===== src/rtl/uart_pkg.sv =====
// uart_pkg: shared UART constants, FSM state encodings and frame-length helper.
package uart_pkg;

    localparam logic [1:0] IDLE  = 2'd0;
    localparam logic [1:0] START = 2'd1;
    localparam logic [1:0] DATA  = 2'd2;
    localparam logic [1:0] STOP  = 2'd3;

    localparam int UART_CLKS_PER_BIT_9600 = 192;
    localparam int UART_FRAME_CLKS_8N1    = 10 * UART_CLKS_PER_BIT_9600;
    localparam int UART_FRAME_CLKS_8N2    = 11 * UART_CLKS_PER_BIT_9600;

    function automatic int uart_frame_clks(input int clks_per_bit, input int stop_bits);
        return (9 + stop_bits) * clks_per_bit;
    endfunction

endpackage


===== src/rtl/uart_baud_counter.sv =====
// uart_baud_counter: counts 0..CLKS_PER_BIT-1 and flags the last cycle of each bit period.
module uart_baud_counter #(
    parameter int CLKS_PER_BIT = 192
) (
    input  logic clk,
    input  logic rst_n,
    input  logic clear,
    output logic bit_done
);

    localparam int W = $clog2(CLKS_PER_BIT);
    localparam logic [W-1:0] LAST = W'(CLKS_PER_BIT - 1);

    logic [W-1:0] cnt;

    assign bit_done = cnt == LAST;

    always_ff @(posedge clk or negedge rst_n)
        if (!rst_n) cnt <= '0;
        else        cnt <= (clear || bit_done) ? '0 : cnt + 1'b1;

endmodule


===== src/rtl/uart_tx.sv =====
// uart_tx: 8N1/8N2 UART transmitter with a one-byte holding register on a valid/ready input.
module uart_tx
    import uart_pkg::*;
#(
    parameter int CLKS_PER_BIT = UART_CLKS_PER_BIT_9600,
    parameter int STOP_BITS    = 1
) (
    input  logic       clk,
    input  logic       rst_n,
    input  logic [7:0] data_in,
    input  logic       data_valid,
    output logic       ready,
    output logic       serial_out,
    output logic       busy
);

    logic [1:0] state;
    logic [7:0] hold;
    logic [7:0] shifter;
    logic       full;
    logic [2:0] idx;
    logic       bit_done;
    logic       accept;
    logic       last_stop;
    logic       load;

    // Every non-IDLE transition happens on bit_done, where the counter wraps by itself,
    // so holding it clear in IDLE is enough to restart it on every state entry.
    uart_baud_counter #(.CLKS_PER_BIT(CLKS_PER_BIT)) u_baud (
        .clk      (clk),
        .rst_n    (rst_n),
        .clear    (state == IDLE),
        .bit_done (bit_done)
    );

    assign accept    = data_valid && ready;
    assign last_stop = idx == 3'(STOP_BITS - 1);
    assign load      = full && (state == IDLE || (state == STOP && bit_done && last_stop));
    assign busy      = state != IDLE;

    always_ff @(posedge clk or negedge rst_n) begin
        if (!rst_n) begin
            state      <= IDLE;
            hold       <= '0;
            shifter    <= '0;
            full       <= 1'b0;
            idx        <= '0;
            ready      <= 1'b1;
            serial_out <= 1'b1;
        end else begin
            serial_out <= state == START ? 1'b0 : state == DATA ? shifter[0] : 1'b1;
            // ready only rises the cycle after the holding register has emptied
            if (accept) begin
                hold  <= data_in;
                full  <= 1'b1;
                ready <= 1'b0;
            end else begin
                if (load) full <= 1'b0;
                if (!full) ready <= 1'b1;
            end
            if (load) shifter <= hold;
            else if (state == DATA && bit_done) shifter <= shifter >> 1;
            case (state)
                IDLE:  if (full) state <= START;
                START: if (bit_done) state <= DATA;
                DATA:  if (bit_done) begin
                    idx <= idx + 3'd1;
                    if (idx == 3'd7) state <= STOP;
                end
                default: if (bit_done) begin
                    if (last_stop) begin
                        idx   <= '0;
                        state <= full ? START : IDLE;
                    end else begin
                        idx <= idx + 3'd1;
                    end
                end
            endcase
        end
    end

endmodule

===== config.mk =====
export PLATFORM = asap7
export DESIGN_NAME = uart_tx
export DESIGN_NICKNAME = d
export VERILOG_FILES = /design/src/rtl/uart_pkg.sv /design/src/rtl/uart_baud_counter.sv /design/src/rtl/uart_tx.sv
export SDC_FILE = /design/constraint.sdc
export NUM_CORES = 1
export LEC_CHECK = 0
export BUFFER_PORTS_ARGS = -buffer_cell BUFx2_ASAP7_75t_R
export CORE_MARGIN = 1
export CORE_UTILIZATION = 35
export CORNER = WC
export CTS_CLUSTER_DIAMETER = 10
export DETAILED_ROUTE_END_ITERATION = 7
export GPL_ROUTABILITY_DRIVEN = 0
export PLACE_DENSITY = 0.59
export SETUP_SLACK_MARGIN = 15.0
export SYNTH_ARGS = -nofsm -noshare
export SYNTH_HDL_FRONTEND = slang
export SYNTH_SLANG_ARGS = --single-unit

===== constraint.sdc =====
# times in ps, capacitances in fF
create_clock -name clk -period 500 [get_ports clk]
set_clock_uncertainty 20 [all_clocks]
set_input_delay 25 -clock clk [delete_from_list [all_inputs] [get_ports clk]]
set_output_delay 25 -clock clk [all_outputs]
set_load 5 [all_outputs]

# Word level (Yosys, flattened, before mapping)

Index checks and enable logic that the tools add are counted.

Output and inout port bits: 3
Register bits after elaboration: 32

Bitwise gates (word level): 1
Muxes and demuxes: 21
Eq/ne operators: 10
Add/sub/neg operators: 2
Reduce and logical (&&, ||, !) cells: 17

Operators with widths:

| operator            | count |
|---|---|
| $mux 8              | 3 |
| $mux 2              | 6 |
| $mux 3              | 3 |
| $add 8x1->8 const B | 1 |
| $eq 8x8->1 const B  | 1 |
| $reduce_bool 2->1   | 4 |
| $mux 1              | 7 |
| $ne 2x2->1 const B  | 3 |
| $pmux 2 s3          | 1 |
| $pmux 3 s2          | 1 |
| $reduce_and 6->1    | 1 |
| $logic_and 1x1->1   | 5 |
| $eq 2x2->1 const B  | 2 |
| $ne 2x1->1 const B  | 2 |
| $reduce_bool 4->1   | 1 |
| $add 3x1->3 const B | 1 |
| $eq 3x3->1 const B  | 1 |
| $logic_not 3->1     | 1 |
| $eq 2x1->1 const B  | 1 |
| $logic_not 2->1     | 1 |
| $logic_or 1x1->1    | 2 |
| $reduce_and 2->1    | 1 |
| $reduce_or 2->1     | 1 |
| $not 1->1           | 1 |

# Longest topological paths before layout

Gate-level depths: netlist (run 1).

Word-level depth: 7
Mapped depth: 8
Mapped depth without buffers: 5

# By module

From an unflattened synthesis (run 1), not the netlist that was laid out.

Cell total of the unflattened synthesis: 149
Area, all modules: 23.270 um^2

Modules (own cells, without submodules):

| module            | times used | cells an instance | area each (um^2) |
|---|---|---|---|
| uart_tx           | 1          | 114               | 17.569 |
| uart_baud_counter | 1          | 35                | 5.701 |

# Worst setup path after synthesis (run 1)

No wires, ideal clock.

Path type: register to register
Start point: register state[0]
End point: register shifter[7]
Path buffers: 2
Arrival: 410.0 ps
Setup time: 38.7 ps
Stages on the path, launching flop included: 8
Slack: 31.3 ps
Cells stage by stage: DFFASRHQNx1 NAND2x2 INVx1 AO32x1 BUFx3 BUFx4f OR3x1 OAI21x1

Longest elaborated chain between the ends: 6
Elaborated cells between the ends (all ways): 10
Classes of those cells: eq/ne: 2; mux: 1; reduce/logical: 7

RTL lines:

| item                                               | RTL line      | RTL |
|---|---|---|
| start, declared                                    | uart_tx.sv:17 | `logic [1:0] state;` |
| start signal, assigned                             | uart_tx.sv:73 | `state <= full ? START : IDLE;` |
| $eq 2x2->1                                         | uart_tx.sv:38 | `assign load = full && (state == IDLE \|\| (state == STOP && bit_done && last_stop));` |
| $logic_and 1x1->1 (2 in a row)                     | uart_tx.sv:38 |  |
| $logic_or 1x1->1                                   | uart_tx.sv:38 |  |
| $logic_and 1x1->1                                  | uart_tx.sv:38 |  |
| $mux 8 / $reduce_bool 2->1 (equally long branches) | --            |  |
| end signal, assigned                               | uart_tx.sv:61 | `if (load) shifter <= hold;` |
| end signal, assigned                               | uart_tx.sv:62 | `else if (state == DATA && bit_done) shifter <= shifter >> 1;` |
| end, declared                                      | uart_tx.sv:19 | `logic [7:0] shifter;` |

Parallel ways exist; a longest one is shown, timed or not.
A chain may end at the register's enable or synchronous reset.

# Final worst setup path (run 1)

Start point: register u_baud.cnt[2]
End point: register idx[2]

Longest elaborated chain between the ends: 2

RTL lines:

| item                              | RTL line                | RTL |
|---|---|---|
| start, declared                   | uart_baud_counter.sv:14 | `logic [W-1:0] cnt;` |
| start signal, assigned            | uart_baud_counter.sv:20 | `else cnt <= (clear \|\| bit_done) ? '0 : cnt + 1'b1;` |
| $eq 8x8->1                        | uart_baud_counter.sv:16 | `assign bit_done = cnt == LAST;` |
| $reduce_and 2->1 (no source line) | --                      |  |
| end signal, assigned              | uart_tx.sv:67           | `idx <= idx + 3'd1;` |
| end signal, assigned              | uart_tx.sv:75           | `idx <= idx + 3'd1;` |
| end, declared                     | uart_tx.sv:21           | `logic [2:0] idx;` |

No other way between the ends.

==> results by group, run 1 <==
Drt
  – Drt first pass iters: 3
  – Overall routed net length: 374 um
  – Drt initial violations: 40
  – Wirelength per Cell: 1.303 um
  – Via count: 1,529
  – Remaining routing DRC violations: 0
  – Vias per cell: 5.328
  – Antenna-violating nets left: 0

Final layout
  – Most common library cell in the layout ignoring fill and taps: BUFx2
  – Total inserted antenna cells: 0
  – Register area: 12.13 um2
  – Filler cells: 354
  – Most frequent cells in the layout: BUFx2, DFFASRHQNx1, TIEHIx1, INVx1, AND3x1
  – Share of layout cells above drive strength 1: 38.43%
  – Synth-to-Final Area Change: 30.10%
  – Final design utilization: 47.21%
  – Multi-input gate area: 9.317 um2
  – Nets: 239

Run status
  – Status: complete, no violations

STA
  – Setup repair after global routing missed its margin: no
  – Crit share post-route: 92.56%
  – Highest Clock Rate: 2.161 GHz
  – Post-Route Setup TNS: 0 ps
  – Max_slew headroom: 38.33%
  – Final Hold Viols: 0
  – Final min period: 462.8 ps
  – Slew Limit Fails: 0
  – Worst Tran Pin Value: 197.3 ps
  – Hold slack: 3.243 ps
  – Final setup vio count: 0

Setup path
  – Worst setup EP type: flip-flop
  – Crit path DAT: 490 ps
  – WP data required: 527 ps
  – Crit Path Category: reg -> reg
  – Worst-path fanout max: 5
  – CP startpoint kind: flip-flop
  – CP startpoint: u_baud.cnt[2]
  – Worst r2r src: u_baud.cnt[2]

Clock network
  – Number of CTS-inserted buffers: 5
  – Sinks on Clock Net: 32
  – Level count of the clock H-tree: 2
  – Post CTS Setup Buffer Count: 0
  – Root buffer cell: BUFx2
  – CTS tree: done
  – Bufs on Longest Clock Path: 2
  – Worst-Skew Late Latency: 74 ps
  – Clk slew on worst S/H paths: 45 ps

Power
  – Seq pwr share: 45.2%
  – Sw Ratio: 32.73%
  – Maximum vdd drop: 0.001419 V
  – Clock group share of total power: 15.8%
  – Share of power burned in combinational logic: 39.0%
  – P_int: 0.0001474 W
  – Pleak: 280.7 nW
  – Net Switching: 0.00007187 W
  – Power per cell area: 7383 nW/um2

Floorplanning
  – Core area: 63.00 um2
  – Die height: 10.08 um
  – Ports: 14
  – Cell Rows: 29
  – Total die area: 101.6 um2
  – Starting Density: 36.29%
  – Die W: 10.08 um

Synthesis
  – Largest family of logic cells by synthesized area: simple AND/OR/NAND/NOR gates
  – Sequential share of the synthesized area: 53.06%
  – Ys async rst share: 100.0%
  – Synthesized-area fraction occupied by adder cells: 0%
  – Mapped Cells: 145
  – Syn. warnings: 1
  – Post-Syn Area: 22.86 um2
  – Xor/xnor cell area share of the yosys netlist: 3.508%
  – Yosys reg bits: 32
  – Post-synth top flop: DFFASRHQNx1
  – Netlist cell types: 31
  – Complex-gate fraction of the synthesized area: 17.54%
  – Syn avg cell area: 0.1577 um2
  – Simple-gate area share of the yosys netlist: 19.71%

Min path
  – HP Class: in -> async

Global routing
  – GR Util All Layers: 5.016%
  – GR Overflow Total: 0
  – First-pass GRT wire length: 640 um
  – Largest net degree at the start of global routing: 31
  – Vias in the first global route: 1,492

Place
  – Input/output buffers: 13
  – DP HPWL: 267.7 um

Run
  – Max_cap viols: 0
-- final timing paths --
| check | slack (ps) | cells past startpoint | to |
|---|---|---|---|
| worst max-delay path | 37 | 4 | idx[2] |
| worst min register to register | 62 | 1 | shifter[0] |
| worst min-delay path | 3 | 5 | serial_out |
| worst max register to register | 37 | 4 | idx[2] |
| max in group asynchronous | 352 | 5 | hold[5] |
| min in group clk | 10 | 4 | hold[7] |
-- critical path, stage by stage, from the launching register on --
cell and delay [ps]:
DFFASRHQNx1 112, OR5x1 101, OR4x2 91, OR3x1 58, XOR2x2 53
-- layer usage --
metal / up-vias / wire length [um] / global-route usage, %
M6: 0 / 0 / 0
M2: 849 / 155 / 10.83
M3: 45 / 183 / 9.850
M1: 624 / - / -
M5: 0 / 8 / 1.522
M4: 11 / 26 / 2.433
M7: - / 0 / 0
-- power groups by stage --
stage          registers (W)  logic (W)  clock network (W)
6_report           0.0000993  0.0000855          0.0000347
4_1_cts            0.0000997  0.0000857          0.0000354
3_5_place_dp        0.000101  0.0000813                  0
5_1_grt             0.000101  0.0000903          0.0000374
3_3_place_gp        0.000101  0.0000809                  0
2_1_floorplan       0.000101  0.0000677                  0
-- area by class of cell --
class,instances,share of cell area [%]
Clock buffer,8,2.304
Inverter,21,3.137
Multi-Input combinational cell,87,31.32
Sequential cell,32,40.78
Tap cell,58,5.686
Tie cell,32,4.706
Timing Repair Buffer,49,12.06
-- registers in the layout (all words and copies together), names as in the netlist --
name        flops
idx             3
ready           1
state           2
full            1
hold            8
u_baud.cnt      8
serial_out      1
shifter         8
-- logic make-up (layout without fill, tap and decap cells) --
family / count (synthesis) / count (layout)
compound gates: 35 / 35
buf+inv: 25 / 78
simple gates: 47 / 47
flops: 32 / 32
other cells: 1 / 32
xor+xnor: 5 / 5
-- what timing repair did --
| item | 4_1_cts | 5_1_grt |
|---|---|---|
| endpoints found under the hold margin | 40 | 1 |
| hold buffers | 28 | 1 |
| setup endpoints to repair | 0 | 0 |
| gates resized for setup | 0 | 0 |
-- Yosys cell counts (3+ instances only) --
library cell	n	area share [%]
AOI211x1	5	3.8
AND4x1	3	1.3
AO21x2	5	2.2
OR5x1	3	1.5
OR3x1	3	1.1
AND3x1	13	5.0
OAI21x1	6	3.1
OR2x2	3	1.1
XOR2x2	3	2.1
NOR2x1	5	1.9
AO21x1	11	4.2
AND2x2	9	3.4
INVx1	20	3.8
OA21x2	3	1.3
DFFASRHQNx1	32	53
-- stage by stage --
step / instance area (um2) / instances / setup slack (ps) / power, W
2_1_floorplan: 24.22 / 176 / 31.27 / 0.0001688
3_3_place_gp: 26.94 / 250 / 47.59 / 0.0001820
3_5_place_dp: 26.94 / 250 / 46.31 / 0.0001827
4_1_cts: 29.67 / 286 / 38.30 / 0.0002208
5_1_grt: 29.74 / 287 / 23.70 / 0.0002288
6_report: 29.74 / 287 / 37.21 / 0.0002196
No activity file was read; power rests on OpenSTA's default activity.
==> inputs of run 2 (changes only) <==
==> constraint.sdc (replaced) <==
# times in ps, capacitances in fF
create_clock -name clk -period 500 [get_ports clk]
set_clock_uncertainty 20 [all_clocks]
set_input_delay 100 -clock clk [delete_from_list [all_inputs] [get_ports clk]]
set_output_delay 100 -clock clk [all_outputs]
set_load 5 [all_outputs]
==> run 2 against run 1 <==
Against the previous run:
- flip-flop and latch count unchanged
- global-route usage down 0.22 points
- clock-buffer cell count down 1
- sequential power hardly changed
- clock power up 5%
- total power fell by 1.0%
- die area unchanged
- setup slack got worse by 6.3 ps
- via count decreased by 6.7%
==> results by group, run 2 (synthesized netlist as in run 1, its figures left out) <==
STA
  – Worst Tran Pin Value: 175.3 ps (-22.06 ps)
  – Final setup vio count: 0 (unchanged)
  – Post-Route Setup TNS: 0 ps (unchanged)
  – Crit share post-route: 93.83% (+1.3 points)
  – Final min period: 469.1 ps (+6.344 ps)
  – Slew Limit Fails: 0 (unchanged)
  – Highest Clock Rate: 2.132 GHz (-1.4%)
  – Max_slew headroom: 45.22% (+6.9 points)
  – Hold slack: 22.65 ps (+19.41 ps)
  – Final Hold Viols: 0 (unchanged)
  – Setup repair after global routing missed its margin: no

Setup path
  – Slowest stage delay, CP: 115 ps (+4 ps)
  – Max stage delay cell, worst path: DFFASRHQNx1
  – Crit path DAT: 519 ps (+29 ps)
  – CP startpoint kind: flip-flop
  – Worst r2r path cells: 5 (+1)
  – Crit Path Category: reg -> reg
  – RR Endpoint: shifter[6]
  – Worst r2r src: u_baud.cnt[2]
  – Flop2flop setup slack: 31 ps (-6 ps)
  – CP Cell Sequence: OR5x1, OR4x2, NOR2x2, AOI211x1, AO21x2
  – Crit path buf inv count: 0 (unchanged)
  – Worst-path fanout max: 9 (+4)
  – WP data required: 549 ps (+22 ps)
  – Worst path top cell family by delay: simple AND/OR/NAND/NOR gates
  – Worst setup EP type: flip-flop

Drt
  – Vias per cell: 5.506 (+3.3%)
  – Wirelength per Cell: 1.351 um (+3.7%)
  – Overall routed net length: 350 um (-6.4%)
  – Remaining routing DRC violations: 0 (unchanged)
  – Drt initial violations: 36 (-10%)
  – Drt first pass iters: 4 (+1)
  – Via count: 1,426 (-6.7%)
  – Antenna-violating nets left: 0 (unchanged)

Clock network
  – Clk slew on worst S/H paths: 50 ps (+6 ps)
  – CTS tree: done
  – Bufs on Longest Clock Path: 2 (unchanged)
  – Post-CTS sizing: 0 (unchanged)
  – Level count of the clock H-tree: 2 (unchanged)
  – Post CTS Setup Buffer Count: 0 (unchanged)
  – Number of CTS-inserted buffers: 5 (unchanged)
  – Worst-Skew Late Latency: 77 ps (+3 ps)
  – Sinks on Clock Net: 32 (unchanged)
  – Root buffer cell: BUFx2
  – Quantity of hold-fixing buffers added after cts: 0 (-100%)

Power
  – Share of power burned in combinational logic: 37.4% (-1.6 points)
  – Net Switching: 0.00007237 W (+0.70%)
  – Seq pwr share: 45.8% (+0.6 points)
  – Clock group share of total power: 16.8% (+1.0 points)
  – Power, Total: 0.0002174 W (-1.0%)
  – Power per cell area: 7839 nW/um2 (+6.2%)
  – Sw Ratio: 33.29% (+0.56 points)
  – P_int: 0.0001448 W (-1.8%)
  – Maximum vdd drop: 0.001506 V (+6.2%)
  – Pleak: 249.1 nW (-11%)

Floorplanning
  – Starting Density: 36.29% (unchanged)
  – Core area: 63.00 um2 (unchanged)
  – Cell Rows: 29 (unchanged)
  – Die height: 10.08 um (unchanged)
  – Ports: 14 (unchanged)
  – Total die area: 101.6 um2 (unchanged)
  – Die W: 10.08 um (unchanged)

Final layout
  – Top Registers: hold x8, shifter x8, u_baud.cnt x8
  – Synth-to-Final Area Change: 21.30%
  – Most frequent cells in the layout: DFFASRHQNx1, TIEHIx1, BUFx2, INVx1, AND3x1
  – Total inserted antenna cells: 0 (unchanged)
  – Final non-filler cell total: 259 (-9.8%)
  – Nets: 211 (-12%)
  – Final design utilization: 44.02% (-3.2 points)
  – Share of layout cells above drive strength 1: 29.85% (-8.6 points)

Global routing
  – GR Util All Layers: 4.795% (-0.22 points)
  – Vias in the first global route: 1,333 (-11%)
  – Largest net degree at the start of global routing: 27 (-13%)
  – First-pass GRT wire length: 603 um (-5.8%)
  – GR Overflow Total: 0 (unchanged)

Run status
  – Status: complete, no violations

Place
  – Placed Cells: 251 (+0.40%)
  – DP HPWL: 267 um (-0.26%)
  – Input/output buffers: 13 (unchanged)

Min path
  – HP Class: in -> async

Run
  – Max_cap viols: 0 (unchanged)
run 2: changes by cell type in the layout (fill, tap and decap cells not counted):
cell / before / now
BUFx10: 0 / 1
BUFx2: 55 / 26
INVx3: 0 / 1
BUFx8: 1 / 0
run 2: worst max-delay path by stage:
stage	startpoint	to	slack, ps	cells after the start
floorplan	state[0]	shifter[7]	31	7
global placement	u_baud.cnt[2]	shifter[6]	48	5
detailed placement	u_baud.cnt[2]	shifter[3]	43	5
CTS	state[1]	busy	30	3
global route	u_baud.cnt[2]	shifter[1]	16	5
finish	u_baud.cnt[2]	shifter[6]	31	5
run 2: metrics by stage:
stage | instance area, um2 | worst slack (ps)
floorplan | 24.22 | 31.27
global placement | 27.02 | 47.84
detailed placement | 27.02 | 43.21
CTS | 27.73 | 30.31
global route | 27.73 | 16.17
finish | 27.73 | 30.86
run 2: area by class of cell:
cell class / instances / area (um2)
Clock buffer: 7 / 0.6415
Fill cell: 327 / 35.27
Timing Repair Buffer: 21 / 1.545
Multi-Input combinational cell: 87 / 9.317
Clock inverter: 1 / 0.07290
Tie cell: 32 / 1.400
Inverter: 21 / 0.9331
Tap cell: 58 / 1.691
Sequential cell: 32 / 12.13
run 2: metal layers:
layer / vias to the layer above / wire, um / GRT usage, %
M7: - / 0 / 0
M4: 10 / 24 / 2.393
M5: 0 / 5 / 1.141
M3: 47 / 168 / 8.943
M1: 568 / - / -
M2: 801 / 153 / 11.14
M6: 0 / 0 / 0
run 2: power by group through the flow:
stage               combinational [W]   clock, W  sequential [W]
global route                0.0000859  0.0000398        0.000101
CTS                         0.0000816  0.0000377       0.0000996
global placement            0.0000808          0        0.000101
detailed placement          0.0000815          0        0.000101
finish                      0.0000813  0.0000366       0.0000995
floorplan                   0.0000677          0        0.000101
==> inputs of run 3 (changes only) <==
Settings changed: ABC_AREA set to 1.
==> run 3 against run 2 <==
Against the previous run:
- clock-buffer cell count unchanged
- setup slack improved by 10 ps
- final area is 14% higher
- via count up 19%
- sequential share of layout area fell by 5.4 points
- register-to-register slack improved by 36 ps
- clock power up 3%
- non-clock buffer count shrank 6
- hold slack gained 3.3 ps
- critical endpoint is now busy
- largest cell class is now multi-input gates
- largest power group is now combinational logic
==> results by group, run 3 <==
Place
  – Input/output buffers: 13 (unchanged)
  – DP HPWL: 321.1 um (+20%)
  – Dpl cell area: 30.91 um2 (+14%)
  – Placed Cells: 299 (+19%)

Drt
  – Wirelength per Cell: 1.392 um (+3.0%)
  – Overall routed net length: 426 um (+22%)
  – Drt first pass iters: 3 (-1)
  – Antenna-violating nets left: 0 (unchanged)
  – Drt initial violations: 31 (-14%)
  – Via count: 1,691 (+19%)
  – Remaining routing DRC violations: 0 (unchanged)
  – Vias per cell: 5.526 (+0.37%)

Setup path
  – CP startpoint kind: flip-flop
  – CP Cell Sequence: AND2x4, INVx6, BUFx2
  – Flop2flop setup slack: 67 ps (+36 ps)
  – Max stage delay cell, worst path: DFFASRHQNx1
  – Crit Path Category: reg -> out
  – Worst-path fanout max: 8 (-1)
  – Worst setup EP type: output pin
  – WP data required: 380 ps (-169 ps)
  – Slowest stage delay, CP: 149 ps (+34 ps)
  – Crit path DAT: 339 ps (-180 ps)

Power
  – Pleak: 272.4 nW (+9.3%)
  – Maximum vdd drop: 0.002044 V (+36%)
  – Power per cell area: 8615 nW/um2 (+9.9%)

Final layout
  – Final design utilization: 42.10% (-1.9 points)
  – Most frequent cells in the layout: DFFASRHQNx1, TIEHIx1, INVx1, NOR2x1, BUFx2
  – Total inserted antenna cells: 0 (unchanged)
  – Top Registers: hold x8, shifter x8, u_baud.cnt x8
  – Share of layout cells above drive strength 1: 20.25% (-9.6 points)
  – Synth-to-Final Area Change: 17.75%
  – Nets: 253 (+20%)
  – Final non-filler cell total: 306 (+18%)
  – Filler cells: 409 (+25%)
  – Final Instance Area: 31.62 um2 (+14%)

Synthesis
  – Post-Syn Area: 26.86 um2 (+17%)
  – Yosys reg bits: 32 (unchanged)
  – Mapped Cells: 190 (+31%)
  – Syn. warnings: 1 (unchanged)
  – Netlist cell types: 23 (-26%)
  – Sequential share of the synthesized area: 45.17% (-7.9 points)
  – Ys async rst share: 100.0% (unchanged)
  – Syn avg cell area: 0.1413 um2 (-10%)
  – Post-synth top flop: DFFASRHQNx1
  – Area fraction of the dominant cell type after synthesis: 45.17% (-7.9 points)
  – Xor/xnor cell area share of the yosys netlist: 1.249% (-2.3 points)
  – Complex-gate fraction of the synthesized area: 15.53% (-2.0 points)
  – Synthesized-area fraction occupied by adder cells: 0% (unchanged)
  – Simple-gate area share of the yosys netlist: 31.32% (+12 points)
  – Synth area leader: DFFASRHQNx1
  – Most common cell in the netlist: DFFASRHQNx1
  – Largest family of logic cells by synthesized area: simple AND/OR/NAND/NOR gates
  – Ranking of synthesized cells by area: DFFASRHQNx1, NOR2x1, NAND2x1
  – Top cells by count, synth: DFFASRHQNx1, INVx1, NOR2x1

Clock network
  – Quantity of hold-fixing buffers added after cts: 0 (unchanged)
  – Post CTS Setup Buffer Count: 0 (unchanged)
  – Number of CTS-inserted buffers: 5 (unchanged)
  – Sinks on Clock Net: 32 (unchanged)
  – Post-CTS sizing: 0 (unchanged)
  – Worst-Skew Late Latency: 76 ps (about the same)
  – Clk slew on worst S/H paths: 45 ps (-5 ps)
  – Level count of the clock H-tree: 2 (unchanged)
  – CTS tree: done
  – Root buffer cell: BUFx2
  – Bufs on Longest Clock Path: 2 (unchanged)

STA
  – Highest Clock Rate: 2.180 GHz (+2.3%)
  – Final Hold Viols: 0 (unchanged)
  – Post-Route Setup TNS: 0 ps (unchanged)
  – Max_slew headroom: 44.02% (-1.2 points)
  – Final min period: 458.8 ps (-10.34 ps)
  – Slew Limit Fails: 0 (unchanged)
  – Final setup vio count: 0 (unchanged)
  – Crit share post-route: 91.76% (-2.1 points)
  – Worst Tran Pin Value: 179.1 ps (+3.847 ps)
  – Setup repair after global routing missed its margin: no

Floorplanning
  – Starting Density: 35.75% (-0.53 points)
  – Die height: 10.76 um (+6.7%)
  – Total die area: 115.8 um2 (+14%)
  – Ports: 14 (unchanged)
  – Die W: 10.76 um (+6.7%)
  – Cell Rows: 32 (+10%)
  – Core area: 75.12 um2 (+19%)

Global routing
  – Global-route M2 utilization: 11.61% (+0.47 points)
  – Vias in the first global route: 1,615 (+21%)
  – M3 Usage GRT: 10.21% (+1.3 points)
  – Grt peak-use layer: M2
  – GR Overflow Total: 0 (unchanged)
  – First-pass GRT wire length: 735 um (+22%)
  – GR Util All Layers: 5.116% (+0.32 points)
  – M4 Use GR: 1.937% (-0.46 points)
  – Largest net degree at the start of global routing: 26 (-3.7%)

Min path
  – HP Class: in -> async

Run status
  – Status: complete, no violations

Run
  – Max_cap viols: 0 (unchanged)
-- run 3: routing by layer --
metal  up-vias  routed length (um)
M5           0                   6
M6           0                   0
M3          61                 216
M2         948                 171
M7           -                   0
M4           9                  31
M1         673                   -
-- run 3: layout make-up --
cell class	count	area [um2]	share of cell area (%)
Multi-Input combinational cell	125	12.92	40.85
Sequential cell	32	12.13	38.36
Tap cell	64	1.866	5.901
Inverter	31	1.502	4.749
Tie cell	32	1.400	4.426
Timing Repair Buffer	15	1.094	3.458
Clock buffer	7	0.7144	2.259
-- run 3: path summary, 6_finish.rpt --
kind | endpoint | startpoint | depth (start not counted)
worst max-delay path | busy | state[1] | 3
worst min-delay path | u_baud.cnt[0] | rst_n | 1
worst max register to register | shifter[3] | state[1] | 6
worst min register to register | shifter[7] | shifter[7] | 1
max in group asynchronous | u_baud.cnt[6] | rst_n | 2
min in group clk | hold[1] | data_in[1] | 2
-- run 3: kinds of logic after synthesis --
logic type	count (synthesis)
xor+xnor	2
compound gates	40
buf+inv	32
other cells	1
flops	32
simple gates	83
-- run 3: critical path, delay by kind of cell, from the launching register on --
kind	cells	cell delay [ps]
DFF	1	149
and+or+nand+nor	1	61
buffers and inverters	2	53
-- run 3: metrics by stage --
step	hold WS, ps	setup slack (ps)	power, W
floorplan	37.16	113.6	0.0002227
global placement	67.44	78.30	0.0002372
detailed placement	67.73	73.12	0.0002371
CTS	25.30	38.52	0.0002748
global route	21.35	27.66	0.0002846
finish	25.91	41.20	0.0002724
-- run 3: power breakdown --
part	internal [W]	switching, W
Combinational	0.0000508	0.0000754
Sequential	0.0000886	0.0000197
Clock	0.0000185	0.0000193
